This run uses the ASAP7 PDK with modified .lib files. The gates' delay, capacitance and power values were changed, so the results differ from those of the original ASAP7. The other PDK files (.lef, .gds, wire RC) are unchanged.

<file path="src/rtl/cam_access_ctrl.sv">
`default_nettype none
// ============================================================================
// Module      : cam_access_ctrl
// Description : Arbitrates lookup/insert/flush requests onto a 32x32 CAM,
//               qualifies hits against occupancy and allocates on insert miss.
// Revision    : 1.0 - initial release
// ============================================================================
module cam_access_ctrl #(
   parameter int ENTRIES = 32,
   parameter int IDX_W   = 5,
   parameter int DATA_W  = 32
) (
   input  logic              clk_i,
   input  logic              rst_i,
   input  logic              lk_valid_i,
   output logic              lk_ready_o,
   input  logic [DATA_W-1:0] lk_key_i,
   output logic              lk_rsp_valid_o,
   output logic              lk_rsp_hit_o,
   output logic [IDX_W-1:0]  lk_rsp_index_o,
   input  logic              ins_valid_i,
   output logic              ins_ready_o,
   input  logic [DATA_W-1:0] ins_key_i,
   output logic              ins_rsp_valid_o,
   output logic [IDX_W-1:0]  ins_rsp_index_o,
   output logic              ins_rsp_new_o,
   output logic              ins_rsp_full_o,
   input  logic              flush_i,
   output logic              flush_ready_o,
   output logic              cam_search_enable_o,
   output logic [DATA_W-1:0] cam_search_data_o,
   input  logic              cam_search_valid_i,
   input  logic [IDX_W-1:0]  cam_search_index_i,
   output logic              cam_write_enable_o,
   output logic [IDX_W-1:0]  cam_write_index_o,
   output logic [DATA_W-1:0] cam_write_data_o,
   output logic [IDX_W:0]    occupancy_o,
   output logic              full_o
);

   localparam logic [IDX_W:0] c_entries = (IDX_W+1)'(ENTRIES);
   localparam logic [IDX_W:0] c_one     = (IDX_W+1)'(1);

   typedef enum logic [1:0] {
      ST_IDLE  = 2'd0,
      ST_SRCH  = 2'd1,
      ST_EVAL  = 2'd2,
      ST_WRITE = 2'd3
   } state_t;

   state_t            r_state;
   logic [DATA_W-1:0] r_key;
   logic              r_op_ins;
   logic              r_last_ins;
   logic [IDX_W:0]    r_occ;
   logic              r_lk_rsp_valid;
   logic              r_lk_rsp_hit;
   logic [IDX_W-1:0]  r_lk_rsp_index;
   logic              r_ins_rsp_valid;
   logic [IDX_W-1:0]  r_ins_rsp_index;
   logic              r_ins_rsp_new;
   logic              r_ins_rsp_full;

   logic w_idle;
   logic w_gnt_lk;
   logic w_gnt_ins;
   logic w_hit;
   logic w_full;

   // Everything combinational is held low while reset is asserted.
   assign w_idle    = rst_i && (r_state == ST_IDLE);
   assign w_gnt_lk  = w_idle && !flush_i && lk_valid_i  && (!ins_valid_i || r_last_ins);
   assign w_gnt_ins = w_idle && !flush_i && ins_valid_i && (!lk_valid_i  || !r_last_ins);
   // Lowest-match CAM plus contiguous allocation makes index<occupancy sufficient.
   assign w_hit     = cam_search_valid_i && ({1'b0, cam_search_index_i} < r_occ);
   assign w_full    = (r_occ == c_entries);

   assign lk_ready_o          = w_gnt_lk;
   assign ins_ready_o         = w_gnt_ins;
   assign flush_ready_o       = w_idle;
   assign cam_search_enable_o = rst_i && (r_state == ST_SRCH);
   assign cam_search_data_o   = r_key;
   assign cam_write_enable_o  = rst_i && (r_state == ST_WRITE);
   assign cam_write_index_o   = r_occ[IDX_W-1:0];
   assign cam_write_data_o    = r_key;
   assign occupancy_o         = r_occ;
   assign full_o              = w_full;

   assign lk_rsp_valid_o  = r_lk_rsp_valid;
   assign lk_rsp_hit_o    = r_lk_rsp_hit;
   assign lk_rsp_index_o  = r_lk_rsp_index;
   assign ins_rsp_valid_o = r_ins_rsp_valid;
   assign ins_rsp_index_o = r_ins_rsp_index;
   assign ins_rsp_new_o   = r_ins_rsp_new;
   assign ins_rsp_full_o  = r_ins_rsp_full;

   always_ff @(posedge clk_i) begin
      if (!rst_i) begin
         r_state         <= ST_IDLE;
         r_key           <= '0;
         r_op_ins        <= 1'b0;
         r_last_ins      <= 1'b1;
         r_occ           <= '0;
         r_lk_rsp_valid  <= 1'b0;
         r_lk_rsp_hit    <= 1'b0;
         r_lk_rsp_index  <= '0;
         r_ins_rsp_valid <= 1'b0;
         r_ins_rsp_index <= '0;
         r_ins_rsp_new   <= 1'b0;
         r_ins_rsp_full  <= 1'b0;
      end else begin
         r_lk_rsp_valid  <= 1'b0;
         r_lk_rsp_hit    <= 1'b0;
         r_lk_rsp_index  <= '0;
         r_ins_rsp_valid <= 1'b0;
         r_ins_rsp_index <= '0;
         r_ins_rsp_new   <= 1'b0;
         r_ins_rsp_full  <= 1'b0;
         case (r_state)
            ST_IDLE: begin
               if (flush_i) begin
                  r_occ <= '0;
               end else if (w_gnt_lk || w_gnt_ins) begin
                  r_key      <= w_gnt_ins ? ins_key_i : lk_key_i;
                  r_op_ins   <= w_gnt_ins;
                  r_last_ins <= w_gnt_ins;
                  r_state    <= ST_SRCH;
               end
            end
            ST_SRCH: r_state <= ST_EVAL;
            ST_EVAL: begin
               r_state <= ST_IDLE;
               if (!r_op_ins) begin
                  r_lk_rsp_valid <= 1'b1;
                  r_lk_rsp_hit   <= w_hit;
                  r_lk_rsp_index <= w_hit ? cam_search_index_i : '0;
               end else if (w_hit) begin
                  r_ins_rsp_valid <= 1'b1;
                  r_ins_rsp_index <= cam_search_index_i;
               end else if (w_full) begin
                  r_ins_rsp_valid <= 1'b1;
                  r_ins_rsp_full  <= 1'b1;
               end else begin
                  r_state <= ST_WRITE;
               end
            end
            ST_WRITE: begin
               if (!w_full) begin
                  r_occ <= r_occ + c_one;
               end
               r_ins_rsp_valid <= 1'b1;
               r_ins_rsp_index <= r_occ[IDX_W-1:0];
               r_ins_rsp_new   <= 1'b1;
               r_state         <= ST_IDLE;
            end
            default: r_state <= ST_IDLE;
         endcase
      end
   end

endmodule
`default_nettype wire

</file>
<file path="config.mk">
export PLATFORM = asap7
export DESIGN_NAME = cam_access_ctrl
export DESIGN_NICKNAME = d
export VERILOG_FILES = /design/src/rtl/cam_access_ctrl.sv
export SDC_FILE = /design/constraint.sdc
export NUM_CORES = 1
export LEC_CHECK = 0
export ABC_CLOCK_PERIOD_IN_PS = 560
export BUFFER_PORTS_ARGS = -buffer_cell BUFx2_ASAP7_75t_R
export CAP_MARGIN = 20
export CELL_PAD_IN_SITES_DETAIL_PLACEMENT = 0
export CELL_PAD_IN_SITES_GLOBAL_PLACEMENT = 1
export CORE_ASPECT_RATIO = 0.7
export CORE_UTILIZATION = 34
export CORNER = TC
export DETAILED_ROUTE_END_ITERATION = 7
export HOLD_SLACK_MARGIN = 8.0
export PLACE_DENSITY = 0.82
export SYNTH_ARGS = -nofsm -noshare
export SYNTH_HDL_FRONTEND = slang
export SYNTH_SLANG_ARGS = --single-unit
export TC_NLDM_LIB_FILES = /design/modified/asap7sc7p5t_AO_RVT_TT_nldm_211120.lib /design/modified/asap7sc7p5t_INVBUF_RVT_TT_nldm_220122.lib /design/modified/asap7sc7p5t_OA_RVT_TT_nldm_211120.lib /design/modified/asap7sc7p5t_SIMPLE_RVT_TT_nldm_211120.lib /design/modified/asap7sc7p5t_SEQ_RVT_TT_nldm_220123.lib
</file>
<file path="constraint.sdc">
# times in ps, capacitances in fF
create_clock -name clk_i -period 560 [get_ports clk_i]
set_input_delay 28 -clock clk_i [delete_from_list [all_inputs] [get_ports clk_i]]
set_output_delay 28 -clock clk_i [all_outputs]
set_load 2 [all_outputs]
</file>
<file path="asap7_excerpts/config.mk">
# From asap7/config.mk (excerpt)
# A value set with ?= is a default, which the design's own settings replace.
export DONT_USE_CELLS          = *x1p*_ASAP7* *xp*_ASAP7*
export DONT_USE_CELLS          += SDF* ICG*
export PLACE_DENSITY ?= 0.60
export MIN_ROUTING_LAYER       ?= M2
export MIN_CLK_ROUTING_LAYER   ?= M4
export MAX_ROUTING_LAYER       ?= M7
</file>
<file path="asap7_excerpts/tech.lef">
# From asap7/lef/asap7_tech_1x_201209.lef (excerpt)
LAYER M1
  TYPE ROUTING ;
  DIRECTION VERTICAL ;
  PITCH 0.036 ;
  WIDTH 0.018 ;
END M1
LAYER M2
  TYPE ROUTING ;
  DIRECTION HORIZONTAL ;
  WIDTH 0.018 ;
  PITCH 0.045 0.036 ;
END M2
LAYER M3
  TYPE ROUTING ;
  DIRECTION VERTICAL ;
  PITCH 0.036 ;
  WIDTH 0.018 ;
END M3
LAYER M4
  TYPE ROUTING ;
  DIRECTION HORIZONTAL ;
  PITCH 0.048 ;
  WIDTH 0.024 ;
END M4
LAYER M5
  TYPE ROUTING ;
  DIRECTION VERTICAL ;
  PITCH 0.048 ;
  WIDTH 0.024 ;
END M5
LAYER M6
  TYPE ROUTING ;
  DIRECTION HORIZONTAL ;
  PITCH 0.064 ;
  WIDTH 0.032 ;
END M6
LAYER M7
  TYPE ROUTING ;
  DIRECTION VERTICAL ;
  PITCH 0.064 ;
  WIDTH 0.032 ;
  TYPE ROUTING ;
  DIRECTION VERTICAL ;
END M7
# From asap7/lef/asap7sc7p5t_28_R_1x_220121a.lef (excerpt)
SITE asap7sc7p5t
  CLASS CORE ;
  SIZE 0.054 BY 0.270 ;
END asap7sc7p5t
</file>
<file path="asap7_excerpts/setRC.tcl">
# From asap7/setRC.tcl (excerpt)
# Resistance in kohm and capacitance in fF, per um of wire. Final timing uses extracted values instead.
set_layer_rc -layer M2 -resistance 4.62311E-02 -capacitance 1.84542E-01
set_layer_rc -layer M3 -resistance 3.63251E-02 -capacitance 1.53955E-01
set_layer_rc -layer M4 -resistance 2.03083E-02 -capacitance 1.89434E-01
set_layer_rc -layer M5 -resistance 1.93005E-02 -capacitance 1.71593E-01
set_layer_rc -layer M6 -resistance 1.18619E-02 -capacitance 1.76146E-01
set_layer_rc -layer M7 -resistance 1.25311E-02 -capacitance 1.47030E-01
set_wire_rc -signal -resistance 3.23151E-02 -capacitance 1.73323E-01
set_wire_rc -clock -resistance 5.13971E-02 -capacitance 1.44549E-01
</file>
<file path="asap7_excerpts/modified/cells.lib">
/* modified .lib (not the original values) */
/* An excerpt, not the whole library; the values are the modified ones that the flow read. It holds,
   for a selection of cell families, the type with the most total area after synthesis of the first
   run. It also covers part of the worst setup path after synthesis of the first run. Some of that
   path's arcs have their delay table, with only the index points near the path's slews and loads.
   The other tables are samples, cut to their first index points. Units and nominal conditions, the
   same in each file, are given once. Everything else is left out. */
/* /design/modified/asap7sc7p5t_AO_RVT_TT_nldm_211120.lib (modified) */
library (asap7sc7p5t_AO_RVT_TT_nldm_211120) {
  delay_model : table_lookup;
  capacitive_load_unit (1,ff);
  leakage_power_unit : "1pW";
  time_unit : "1ps";
  voltage_unit : "1V";
  input_threshold_pct_fall : 50;
  input_threshold_pct_rise : 50;
  nom_voltage : 0.7;
  output_threshold_pct_fall : 50;
  output_threshold_pct_rise : 50;
  slew_lower_threshold_pct_fall : 10;
  slew_lower_threshold_pct_rise : 10;
  slew_upper_threshold_pct_fall : 90;
  slew_upper_threshold_pct_rise : 90;
  lu_table_template (delay_template_7x7_x1) {
    variable_1 : input_net_transition;
    variable_2 : total_output_net_capacitance;
  }
  power_lut_template (power_template_7x7_x1) {
    variable_1 : input_transition_time;
    variable_2 : total_output_net_capacitance;
  }
  cell (AOI21x1_ASAP7_75t_R) {
    area : 0.11664;
    pin (Y) {
      direction : output;
      function : "(!A1 * !B) + (!A2 * !B)";
      timing () {
        related_pin : "A1";
        timing_sense : negative_unate;
        timing_type : combinational;
        cell_rise (delay_template_7x7_x1) {
          index_1 ("40, 80");
          index_2 ("5.76, 11.52, 23.04");
          values ( \
            "46.1214, 72.8824, 126.102", \
            "57.3294, 85.626, 138.724" \
          );
        }
      }
    }
    pin (A1) {
      direction : input;
      capacitance : 1.42403;
    }
    pin (A2) {
      direction : input;
      capacitance : 1.23301;
    }
    pin (B) {
      direction : input;
      capacitance : 1.45199;
    }
  }
  cell (AOI22x1_ASAP7_75t_R) {
    area : 0.1458;
    leakage_power () {
      value : 357.974;
    }
    pin (Y) {
      direction : output;
      function : "(!A1 * !B1) + (!A1 * !B2) + (!A2 * !B1) + (!A2 * !B2)";
      internal_power () {
        related_pin : "B2";
        when : "(!A1 * !A2 * B1)";
        rise_power (power_template_7x7_x1) {
          index_1 ("5, 10, 20");
          index_2 ("0.72, 1.44, 2.88");
          values ( \
            "0.496346, 0.501029, 0.505231", \
            "0.486795, 0.492591, 0.498687", \
            "0.478392, 0.48324, 0.489445" \
          );
        }
      }
    }
    pin (A1) {
      direction : input;
      capacitance : 1.3712;
    }
    pin (A2) {
      direction : input;
      capacitance : 1.543;
    }
    pin (B1) {
      direction : input;
      capacitance : 1.25114;
    }
    pin (B2) {
      direction : input;
      capacitance : 1.43533;
    }
  }
}
/* /design/modified/asap7sc7p5t_INVBUF_RVT_TT_nldm_220122.lib (modified) */
library (asap7sc7p5t_INVBUF_RVT_TT_nldm_211120) {
  lu_table_template (delay_template_7x7_x1) {
    variable_1 : input_net_transition;
    variable_2 : total_output_net_capacitance;
  }
  cell (BUFx2_ASAP7_75t_R) {
    area : 0.0729;
    leakage_power () {
      value : 312.416;
    }
    pin (Y) {
      direction : output;
      function : "A";
      timing () {
        related_pin : "A";
        timing_sense : positive_unate;
        timing_type : combinational;
        cell_rise (delay_template_7x7_x1) {
          index_1 ("5, 10");
          index_2 ("1.44, 2.88");
          values ( \
            "27.7653, 33.2014", \
            "30.6799, 36.0017" \
          );
        }
      }
    }
    pin (A) {
      direction : input;
      capacitance : 0.769362;
    }
  }
  cell (INVx1_ASAP7_75t_R) {
    area : 0.04374;
    leakage_power () {
      value : 79.8077;
    }
    pin (Y) {
      direction : output;
      function : "!A";
      timing () {
        related_pin : "A";
        timing_sense : negative_unate;
        timing_type : combinational;
        cell_fall (delay_template_7x7_x1) {
          index_1 ("40, 80, 160");
          index_2 ("2.88, 5.76, 11.52");
          values ( \
            "39.579, 56.4289, 86.3846", \
            "53.4465, 75.8994, 109.538", \
            "71.4285, 102.603, 148.328" \
          );
        }
      }
    }
    pin (A) {
      direction : input;
      capacitance : 0.843102;
    }
  }
}
/* /design/modified/asap7sc7p5t_OA_RVT_TT_nldm_211120.lib (modified) */
library (asap7sc7p5t_OA_RVT_TT_nldm_211120) {
  lu_table_template (delay_template_7x7_x1) {
    variable_1 : input_net_transition;
    variable_2 : total_output_net_capacitance;
  }
  power_lut_template (power_template_7x7_x1) {
    variable_1 : input_transition_time;
    variable_2 : total_output_net_capacitance;
  }
  cell (OA211x2_ASAP7_75t_R) {
    area : 0.11664;
    leakage_power () {
      value : 335.906;
    }
    pin (Y) {
      direction : output;
      function : "(A1 * B * C) + (A2 * B * C)";
      timing () {
        related_pin : "A1";
        timing_sense : positive_unate;
        timing_type : combinational;
        cell_rise (delay_template_7x7_x1) {
          index_1 ("5, 10, 20");
          index_2 ("1.44, 2.88, 5.76");
          values ( \
            "37.5108, 43.4805, 53.4475", \
            "39.5199, 45.4971, 55.4522", \
            "43.9331, 49.8887, 59.8144" \
          );
        }
      }
      internal_power () {
        related_pin : "C";
        when : "(!A1 * A2 * B)";
        rise_power (power_template_7x7_x1) {
          index_1 ("5, 10");
          index_2 ("1.44, 2.88, 5.76");
          values ( \
            "0.239011, 0.246862, 0.256892", \
            "0.236507, 0.244535, 0.255255" \
          );
        }
      }
    }
    pin (A1) {
      direction : input;
      capacitance : 0.624758;
    }
    pin (A2) {
      direction : input;
      capacitance : 0.661642;
    }
    pin (B) {
      direction : input;
      capacitance : 0.504079;
    }
    pin (C) {
      direction : input;
      capacitance : 0.517701;
    }
  }
}
/* /design/modified/asap7sc7p5t_SIMPLE_RVT_TT_nldm_211120.lib (modified) */
library (asap7sc7p5t_SIMPLE_RVT_TT_nldm_211120) {
  lu_table_template (delay_template_7x7_x1) {
    variable_1 : input_net_transition;
    variable_2 : total_output_net_capacitance;
  }
  cell (AND2x2_ASAP7_75t_R) {
    area : 0.08748;
    leakage_power () {
      value : 200.713;
    }
    pin (Y) {
      direction : output;
      function : "(A * B)";
    }
    pin (A) {
      direction : input;
      capacitance : 0.502659;
    }
    pin (B) {
      direction : input;
      capacitance : 0.547375;
    }
  }
  cell (AND3x1_ASAP7_75t_R) {
    area : 0.08748;
    pin (Y) {
      direction : output;
      function : "(A * B * C)";
      timing () {
        related_pin : "B";
        timing_sense : positive_unate;
        timing_type : combinational;
        cell_rise (delay_template_7x7_x1) {
          index_1 ("10, 20");
          index_2 ("0.72, 1.44");
          values ( \
            "32.5351, 37.5829", \
            "35.5886, 40.6075" \
          );
        }
      }
    }
    pin (A) {
      direction : input;
      capacitance : 0.613345;
    }
    pin (B) {
      direction : input;
      capacitance : 0.575136;
    }
    pin (C) {
      direction : input;
      capacitance : 0.574382;
    }
  }
  cell (NAND2x1_ASAP7_75t_R) {
    area : 0.08748;
    leakage_power () {
      value : 232.651;
    }
    pin (Y) {
      direction : output;
      function : "(!A) + (!B)";
      timing () {
        related_pin : "A";
        timing_sense : negative_unate;
        timing_type : combinational;
        cell_rise (delay_template_7x7_x1) {
          index_1 ("5, 10");
          index_2 ("0.72, 1.44");
          values ( \
            "13.0751, 16.81", \
            "15.2365, 19.094" \
          );
        }
      }
    }
    pin (A) {
      direction : input;
      capacitance : 1.29714;
    }
    pin (B) {
      direction : input;
      capacitance : 1.29733;
    }
  }
  cell (NOR2x1_ASAP7_75t_R) {
    area : 0.08748;
    leakage_power () {
      value : 105.861;
    }
    pin (Y) {
      direction : output;
      function : "(!A * !B)";
      timing () {
        related_pin : "A";
        timing_sense : negative_unate;
        timing_type : combinational;
        cell_rise (delay_template_7x7_x1) {
          index_1 ("5, 10");
          index_2 ("0.72, 1.44");
          values ( \
            "12.6298, 16.4477", \
            "14.6759, 18.524" \
          );
        }
      }
    }
    pin (A) {
      direction : input;
      capacitance : 1.34182;
    }
    pin (B) {
      direction : input;
      capacitance : 1.36302;
    }
  }
  cell (OR3x1_ASAP7_75t_R) {
    area : 0.08748;
    leakage_power () {
      value : 199.549;
    }
    pin (Y) {
      direction : output;
      function : "(A) + (B) + (C)";
      timing () {
        related_pin : "B";
        timing_sense : positive_unate;
        timing_type : combinational;
        cell_rise (delay_template_7x7_x1) {
          index_1 ("80, 160, 320");
          index_2 ("0.72, 1.44");
          values ( \
            "35.3711, 39.3047", \
            "44.187, 48.3841", \
            "54.3942, 58.8829" \
          );
        }
      }
    }
    pin (A) {
      direction : input;
      capacitance : 0.851773;
    }
    pin (B) {
      direction : input;
      capacitance : 0.796409;
    }
    pin (C) {
      direction : input;
      capacitance : 0.796821;
    }
  }
  cell (OR5x1_ASAP7_75t_R) {
    area : 0.11664;
    pin (Y) {
      direction : output;
      function : "(A) + (B) + (C) + (D) + (E)";
      timing () {
        related_pin : "A";
        timing_sense : positive_unate;
        timing_type : combinational;
        cell_fall (delay_template_7x7_x1) {
          index_1 ("80, 160");
          index_2 ("2.88, 5.76");
          values ( \
            "82.6367, 97.7144", \
            "99.316, 114.444" \
          );
        }
      }
    }
    pin (A) {
      direction : input;
      capacitance : 0.743992;
    }
    pin (B) {
      direction : input;
      capacitance : 0.67632;
    }
    pin (C) {
      direction : input;
      capacitance : 0.673929;
    }
    pin (D) {
      direction : input;
      capacitance : 0.674836;
    }
    pin (E) {
      direction : input;
      capacitance : 0.728559;
    }
  }
  cell (XOR2x2_ASAP7_75t_R) {
    area : 0.16038;
    leakage_power () {
      value : 294.333;
    }
    pin (Y) {
      direction : output;
      function : "(A * !B) + (!A * B)";
      timing () {
        related_pin : "A";
        timing_sense : positive_unate;
        timing_type : combinational;
        when : "!B";
        cell_rise (delay_template_7x7_x1) {
          index_1 ("5, 10");
          index_2 ("1.44, 2.88, 5.76");
          values ( \
            "22.3974, 26.1959, 32.7059", \
            "23.5703, 27.3662, 33.8761" \
          );
        }
      }
    }
    pin (A) {
      direction : input;
      capacitance : 1.12342;
    }
    pin (B) {
      direction : input;
      capacitance : 1.18588;
    }
  }
}
/* /design/modified/asap7sc7p5t_SEQ_RVT_TT_nldm_220123.lib (modified) */
library (asap7sc7p5t_SEQ_RVT_TT_nldm_220123) {
  lu_table_template (delay_template_7x7) {
    variable_1 : input_net_transition;
    variable_2 : total_output_net_capacitance;
  }
  power_lut_template (passive_power_template_7x1) {
    variable_1 : input_transition_time;
  }
  cell (DFFHQNx1_ASAP7_75t_R) {
    area : 0.2916;
    leakage_power () {
      value : 464.069;
    }
    pin (QN) {
      direction : output;
      function : "IQN";
      timing () {
        related_pin : "CLK";
        timing_sense : non_unate;
        timing_type : rising_edge;
        cell_rise (delay_template_7x7) {
          index_1 ("5, 10, 20");
          index_2 ("2.88, 5.76");
          values ( \
            "76.4095, 93.4432", \
            "78.6276, 95.659", \
            "82.7988, 99.8317" \
          );
        }
      }
    }
    pin (CLK) {
      direction : input;
      capacitance : 0.678872;
      internal_power () {
        when : "(!D * !QN)";
        fall_power (passive_power_template_7x1) {
          index_1 ("5, 10");
          values ( \
            "0.4935, 0.490548" \
          );
        }
      }
    }
    pin (D) {
      direction : input;
      capacitance : 0.799115;
    }
    ff (IQN,IQNN) {
      clocked_on : "CLK";
      next_state : "!D";
    }
  }
}
</file>
(results with the modified .lib)
# The excerpt's cells in the synthesized netlist of the first run
# cell count area_um2
set synth_cell_usage {}
lappend synth_cell_usage {DFFHQNx1 57 16.621}
lappend synth_cell_usage {AOI22x1 32 4.666}
lappend synth_cell_usage {OA211x2 37 4.316}
lappend synth_cell_usage {INVx1 95 4.155}
lappend synth_cell_usage {BUFx2 44 3.208}
lappend synth_cell_usage {AND2x2 12 1.050}
lappend synth_cell_usage {AND3x1 7 0.612}
lappend synth_cell_usage {OR3x1 6 0.525}
lappend synth_cell_usage {NAND2x1 5 0.437}
lappend synth_cell_usage {NOR2x1 4 0.350}
lappend synth_cell_usage {AOI21x1 2 0.233}
lappend synth_cell_usage {XOR2x2 1 0.160}
lappend synth_cell_usage {OR5x1 1 0.117}
lappend synth_cell_usage {{other types (19)} 39 5.147}
lappend synth_cell_usage {{all cells} 342 41.597}

# Slew, load and delay along the worst setup path after synthesis of the first run
# OpenSTA, ideal clock, no wires.
dict set report synth_path_start {
  path_type {flip-flop to flip-flop}
  launch_clk_at_ps 0.0
}
# cell arc edge_in_out in_slew_ps load_fF cell_delay_ps t_out_ps
set synth_arcs {}
lappend synth_arcs {DFFHQNx1 {CLK to QN} {rise to rise} 0.0 5.39 89.0 89.0}
lappend synth_arcs {INVx1 {A to Y} {rise to fall} 73.9 5.47 70.8 159.8}
lappend synth_arcs {OR5x1 {A to Y} {fall to fall} 82.9 4.04 89.3 249.1}
lappend synth_arcs {AOI21x1 {A1 to Y} {fall to rise} 50.1 9.94 68.7 317.8}
lappend synth_arcs {OR3x1 {B to Y} {rise to rise} 114.3 0.58 38.3 356.1}
lappend synth_arcs {AND3x1 {B to Y} {rise to rise} 13.7 0.80 34.2 390.3}
dict set report synth_capture {
  arrival_ps 390.3
  required_ps 532.4
  setup_slack_ps 142.1
}

(results with the modified .lib)
==> run metrics, run 1 <==
status finished clean; # diodes 0; Placed Area 51.9 um2; Total Power 0.382 mW; post-layout util 53.2%; via count 3,902; via/cell ratio 5.91; H-tree levels 3; Least-Margin Pin Slew 177 ps; Sink Count 57; DIE AREA 171 um2; CTS Root Buffer Type BUFx4; Final Cycle Share 96.5%; routed len/inst 1.75 um; Routability Congestion 0.577; Global Route Usage Sum 8.13%; worst hold margin 14.0 ps; antenna-violating nets left 0; Tmin final 541 ps; Die Height 11.3 um; CP Launch Type register; syn nets 417; arrival time worst endpoint 513 ps; Die Wd 15.2 um; Ys Warns 1; # IOs 171; Mapped Area 41.6 um2; slowest CP cell DFFHQNx1; Detailed Route Iter0 Violations 66; vias in the first global route 3,962; Worst IR Drop VDD 2.17 mV; HP Start cam_search_index_i[1]; Final nets 664; worst r2r src r_state[0]$_SDFFE_PN0P_; final wirelength 1150 um; Yosys cell types 32; CP Buf/Inv Count 2; GRT Residual Overflow 0; CP Max Fanout 17; Core Box Area 117 um2; Fin Clk Skew 7.56 ps; Clk pin slew, worst setup/hold paths 41 ps; area grow syn2layout 50.2%; CTS tree done; most frequent cells in the layout BUFx2 (282), INVx1 (95), DFFHQNx1 (56); Synth Instances 342; Hold Fails Final Rpt 0; Crit path required time 532 ps; Fillers 649; share of cells above drive strength 1 61.3%; Crit Path Class register to output pin; count of final setup violators 0; fin. max-slew vios 0; Rows 33; Crit. End Element output pin; buffers added on ports 170; Worst Setup SP r_state[0]$_SDFFE_PN0P_; RSZ-0062 raised after global routing no; sequential element share of the synthesized area 40.0%; first-pass GRT wire length 1760 um; leak pwr 127 nW; Pwr Density 6110 nW/um2; syn avg cell area 0.122 um2; delay-heaviest family, CP simple AND/OR/NAND/NOR gates; Slew headroom 44.6%; Fmax 1850 MHz; Final TNS setup 0 ps; CTS buffer count 9; Initial Util 35.4%; drt pass-1 iters 3; clock tree buffer depth 2; max_cap viols 0; DRC errors left 0; DPL Wire Length 829 um; most common cell after layout, fill and taps aside BUFx2; Yosys reg bits 57; cell area after layout 62.5 um2; largest net degree at the start of global routing 46; Hold WC Path Type input pin to register; critical path's largest stage delay 109 ps; worst skew pair latency 115 ps; CP Cell Sequence AND3x4 -> AND2x4 -> NAND3x2 -> INVx8 -> BUFx2
## worst paths after layout
kind,end,slack (ps),depth (start not counted)
max,ins_ready_o,19,5
min,ins_rsp_index_o[1]$_SDFF_PN0_,14,4
max reg2reg,cam_search_data_o[8]$_SDFFE_PN0P_,73,7
min reg2reg,r_last_ins$_SDFFE_PN1P_,98,2
## report_power, final
group	internal [mW]	leakage, nW	switching [mW]	total (mW)
clock network	0.111	6.88	0.0616	0.173
logic	0.0554	94.7	0.0386	0.0941
registers	0.109	25.6	0.00573	0.115
total	0.276	127	0.106	0.382
## layout make-up
type	instances	area, um2	share of cell area (%)
Timing Repair Buffer	286	20.9	33.5
Tap cell	66	1.92	3.08
Clock inverter	1	0.102	0.163
Clock buffer	15	2.16	3.45
Timing Repair inverter	1	0.0875	0.140
Inverter	96	4.30	6.88
Multi-Input combinational cell	138	16.4	26.2
Sequential cell	57	16.6	26.6
## worst register-to-register path, stage delays in order (launching register included)
cell and delay [ps]:
DFFHQNx1 109, AND3x4 65, AND2x4 38, NAND3x2 52, INVx4 82, AOI22x1 42, OA211x2 49, BUFx2 34
## cell families (layout without fill, tap and decap cells)
| logic type | count (synthesis) | in the layout | share of synthesized area, % |
|---|---|---|---|
| AO/OA/AOI/OAI | 94 | 94 | 28.3 |
| AND/OR/NAND/NOR | 43 | 43 | 10.3 |
| buffers and inverters | 147 | 399 | 21.0 |
| flip-flops | 57 | 57 | 40.0 |
| XOR/XNOR | 1 | 1 | 0.386 |
## routing by layer
metal | global-route usage [%] | wire length [um] | vias to the layer above
M1 | - | - | 1580
M3 | 15.1 | 492 | 267
M4 | 4.14 | 130 | 98
M7 | 0 | 0 | -
M2 | 16.9 | 449 | 1957
M6 | 0 | 0 | 0
M5 | 3.82 | 82 | 0
## cells in the mapped netlist
| cell type | count | area share, % |
|---|---|---|
| INVx1 | 95 | 10 |
| DFFHQNx1 | 57 | 40 |
| BUFx2 | 44 | 7.7 |
| OA211x2 | 37 | 10 |
| AOI22x1 | 32 | 11 |
| AND2x2 | 12 | 2.5 |
| AND3x1 | 7 | 1.5 |
| AO21x1 | 7 | 1.5 |
| AO32x1 | 6 | 1.7 |
| OR3x1 | 6 | 1.3 |
| NAND2x1 | 5 | 1.1 |
| OAI21x1 | 5 | 1.4 |
| NOR2x1 | 4 | 0.84 |
| BUFx12f | 3 | 1.9 |
| BUFx4f | 3 | 0.84 |
| AOI21x1 | 2 | 0.56 |
| OA21x2 | 2 | 0.49 |
| AND2x4 | 1 | 0.35 |
| AND3x4 | 1 | 0.49 |
| AND4x1 | 1 | 0.25 |
| AND4x2 | 1 | 0.28 |
| AO221x1 | 1 | 0.35 |
| AO22x1 | 1 | 0.32 |
| BUFx6f | 1 | 0.35 |
| INVx5 | 1 | 0.25 |
| NAND3x1 | 1 | 0.39 |
| NAND3x2 | 1 | 0.70 |
| OA222x2 | 1 | 0.42 |
| OR2x2 | 1 | 0.21 |
| OR4x1 | 1 | 0.25 |
| OR5x1 | 1 | 0.28 |
| XOR2x2 | 1 | 0.39 |
## through the flow
step / std cells / setup WS (ps)
global route: 660 / 4.44
floorplan: 342 / 142
finish: 660 / 19.4
detailed placement: 532 / 102
CTS: 658 / 2.38
global placement: 532 / 110
## flip-flops by register name, indices dropped and copies added (netlist names)
register           flops
lk_rsp_valid_o         1
ins_rsp_index_o        5
r_op_ins               1
lk_rsp_index_o         5
lk_rsp_hit_o           1
ins_rsp_full_o         1
r_state                2
r_last_ins             1
occupancy_o            6
ins_rsp_new_o          1
ins_rsp_valid_o        1
cam_search_data_o     32
## what timing repair did
| action | in CTS | in global routing |
|---|---|---|
| gates cloned | 0 | 1 |
| setup buffers | 0 | 0 |
| endpoints found under the hold margin | 45 | 1 |
| resized for setup | 3 | 2 |
| setup endpoints to repair | 1 | 2 |
| hold buffers | 110 | 1 |
Note: power is estimated with default switching activity, not from simulation.
==> run 2: changes to the inputs <==
--- a/config.mk
+++ b/config.mk
@@ -15,6 +15,7 @@
 export CORNER = TC
 export DETAILED_ROUTE_END_ITERATION = 7
 export HOLD_SLACK_MARGIN = 8.0
+export MAX_ROUTING_LAYER = M5
 export PLACE_DENSITY = 0.82
 export SYNTH_ARGS = -nofsm -noshare
 export SYNTH_HDL_FRONTEND = slang
(results with the modified .lib)
==> run 2 against run 1 <==
Fmax grew 0.34%. First-iteration DRC count is 20% lower. Sequential cell count unchanged. Routed wire length grew 0.17%. Largest power group unchanged. Global-route usage up 2.6 points. Register-to-register slack better by 6 ps. Sequential share of layout area fell by 0.13 points. Core utilization up 0.31 points. Clock power up 5%. Clock skew shrank 0.30 ps.
==> run metrics, run 2 (same netlist as run 1, synthesis figures left out) <==
Initial Util 35.4% (unchanged); clock tree buffer depth 2 (unchanged); Global Route Usage Sum 10.7% (+2.6 points); vias in the first global route 3,968 (+0.15%); Detailed Route Iter0 Violations 53 (-20%); Fillers 632 (-2.6%); final wirelength 1160 um (+0.17%); count of final setup violators 0 (unchanged); Routability Congestion 0.609 (+5.5%); via/cell ratio 5.86 (-0.94%); Hold Fails Final Rpt 0 (unchanged); Reg area 16.7 um2 (about the same); Fmax 1860 MHz (+0.34%); status finished clean; Crit Path Class register to output pin; CTS buffer count 9 (unchanged); Final nets 667 (+0.45%); max reg flops 32 (unchanged); Flop pwr share 29.4% (-0.7 points); CTS tree done; Pwr Density 6220 nW/um2 (+1.9%); worst skew pair latency 117 ps (+2 ps); Die Wd 15.2 um (unchanged); RSZ-0062 raised after global routing no; area grow syn2layout 51.1%; Logic pwr share 24.1% (-0.6 points); fin. max-slew vios 0 (unchanged); arrival time worst endpoint 511 ps (-2 ps); routed len/inst 1.74 um (-0.28%); via count 3,883 (-0.49%); Crit. End Element output pin; placed instance count 532 (unchanged); DIE AREA 171 um2 (unchanged); Least-Margin Pin Slew 178 ps (+0.723 ps); Tmin final 539 ps (-1.85 ps); H-tree levels 3 (unchanged); Core Box Area 117 um2 (unchanged); max_cap viols 0 (unchanged); CP Launch Type register; share of cells above drive strength 1 61.6% (+0.36 points); P_int 0.280 mW (+1.5%); Hold WC Path Type input pin to register; Worst IR Drop VDD 2.32 mV (+7.2%); Clock power frac 46.5% (+1.3 points); cell area after layout 62.9 um2 (+0.58%); final non-filler cell total 663 (+0.45%); Sink Count 57 (unchanged); Final TNS setup 0 ps (unchanged); Fin Clk Skew 7.26 ps (-0.301 ps); CP Max Fanout 17 (unchanged); Rows 33 (unchanged); # diodes 0 (unchanged); most common cell after layout, fill and taps aside BUFx2; Slew headroom 44.4% (-0.23 points); switching power 0.111 mW (+4.9%); antenna-violating nets left 0 (unchanged); DPL Wire Length 811 um (-2.1%); CTS Root Buffer Type BUFx4; leak pwr 128 nW (+0.88%); # IOs 171 (unchanged); drt pass-1 iters 3 (unchanged); Die Height 11.3 um (unchanged); DRC errors left 0 (unchanged); GRT Residual Overflow 0 (unchanged); Sw Ratio 28.4% (+0.66 points); first-pass GRT wire length 1800 um (+2.2%); area occupied by multi-input gates 16.4 um2 (unchanged); Placed Area 51.9 um2 (unchanged); Final Cycle Share 96.2% (-0.33 points); Clk pin slew, worst setup/hold paths 43 ps (+2 ps); buffers added on ports 170 (unchanged); most frequent cells in the layout BUFx2 (284), INVx1 (95), DFFHQNx1 (55); largest net degree at the start of global routing 46 (unchanged); Crit path required time 532 ps (about the same)
## run 2: critical path, cell delays in order, from the launching register on
cell,delay [ps]
DFFHQNx2,114
AND3x4,56
AND2x4,37
NAND3x2,50
INVx8,55
BUFx2,68
## run 2: metrics by stage
stage	hold slack, ps	setup slack (ps)	util, %	power, mW
4_1_cts	-20.1	0.901	53.3	0.392
6_report	13.2	21.2	53.5	0.391
3_3_place_gp	78.4	110	44.2	0.193
3_5_place_dp	78.4	105	44.2	0.193
2_1_floorplan	37.3	142	-	0.170
5_1_grt	8.44	1.50	53.5	0.401
## run 2: layer usage
layer	vias up	wire [um]	track usage (%)	share of wire, %
M1	1586	-	-	-
M2	1936	464	18.1	40
M3	260	469	14.6	41
M4	101	122	3.49	11
M5	0	100	4.59	8.7
M6	0	0	-	0
M7	-	0	-	0
## run 2: power groups by stage
stage / combinational, mW / clock [mW] / sequential (mW)
after CTS: 0.0934 / 0.184 / 0.115
after detailed placement: 0.0735 / 0 / 0.120
final: 0.0944 / 0.182 / 0.115
after global routing: 0.0984 / 0.187 / 0.115
after floorplan: 0.0503 / 0 / 0.119
after global placement: 0.0731 / 0 / 0.120
## run 2: final timing paths
path | from | end | slack, ps | depth (start not counted)
worst max register to register | r_state[1]$_SDFFE_PN0P_ | cam_search_data_o[6]$_SDFFE_PN0P_ | 79 | 7
worst min-delay path | ins_valid_i | r_op_ins$_SDFFE_PN0P_ | 13 | 4
worst min register to register | r_last_ins$_SDFFE_PN1P_ | r_last_ins$_SDFFE_PN1P_ | 100 | 2
worst max-delay path | r_state[1]$_SDFFE_PN0P_ | ins_ready_o | 21 | 5
## run 2: cell type report
type / instances / share of cell area, %
Tap cell: 66 / 3.06
Clock inverter: 3 / 0.441
Timing Repair inverter: 1 / 0.139
Sequential cell: 57 / 26.5
Inverter: 96 / 6.84
Timing Repair Buffer: 289 / 33.6
Clock buffer: 13 / 3.36
Multi-Input combinational cell: 138 / 26.0
## run 2: timing repair
item | 4_1_cts | 5_1_grt
resized for setup | 2 | 4
hold buffers | 111 | 3
setup buffers | 0 | 0
hold endpoints to repair | 46 | 3
endpoints found under the setup margin | 1 | 2
cloned | 0 | 1
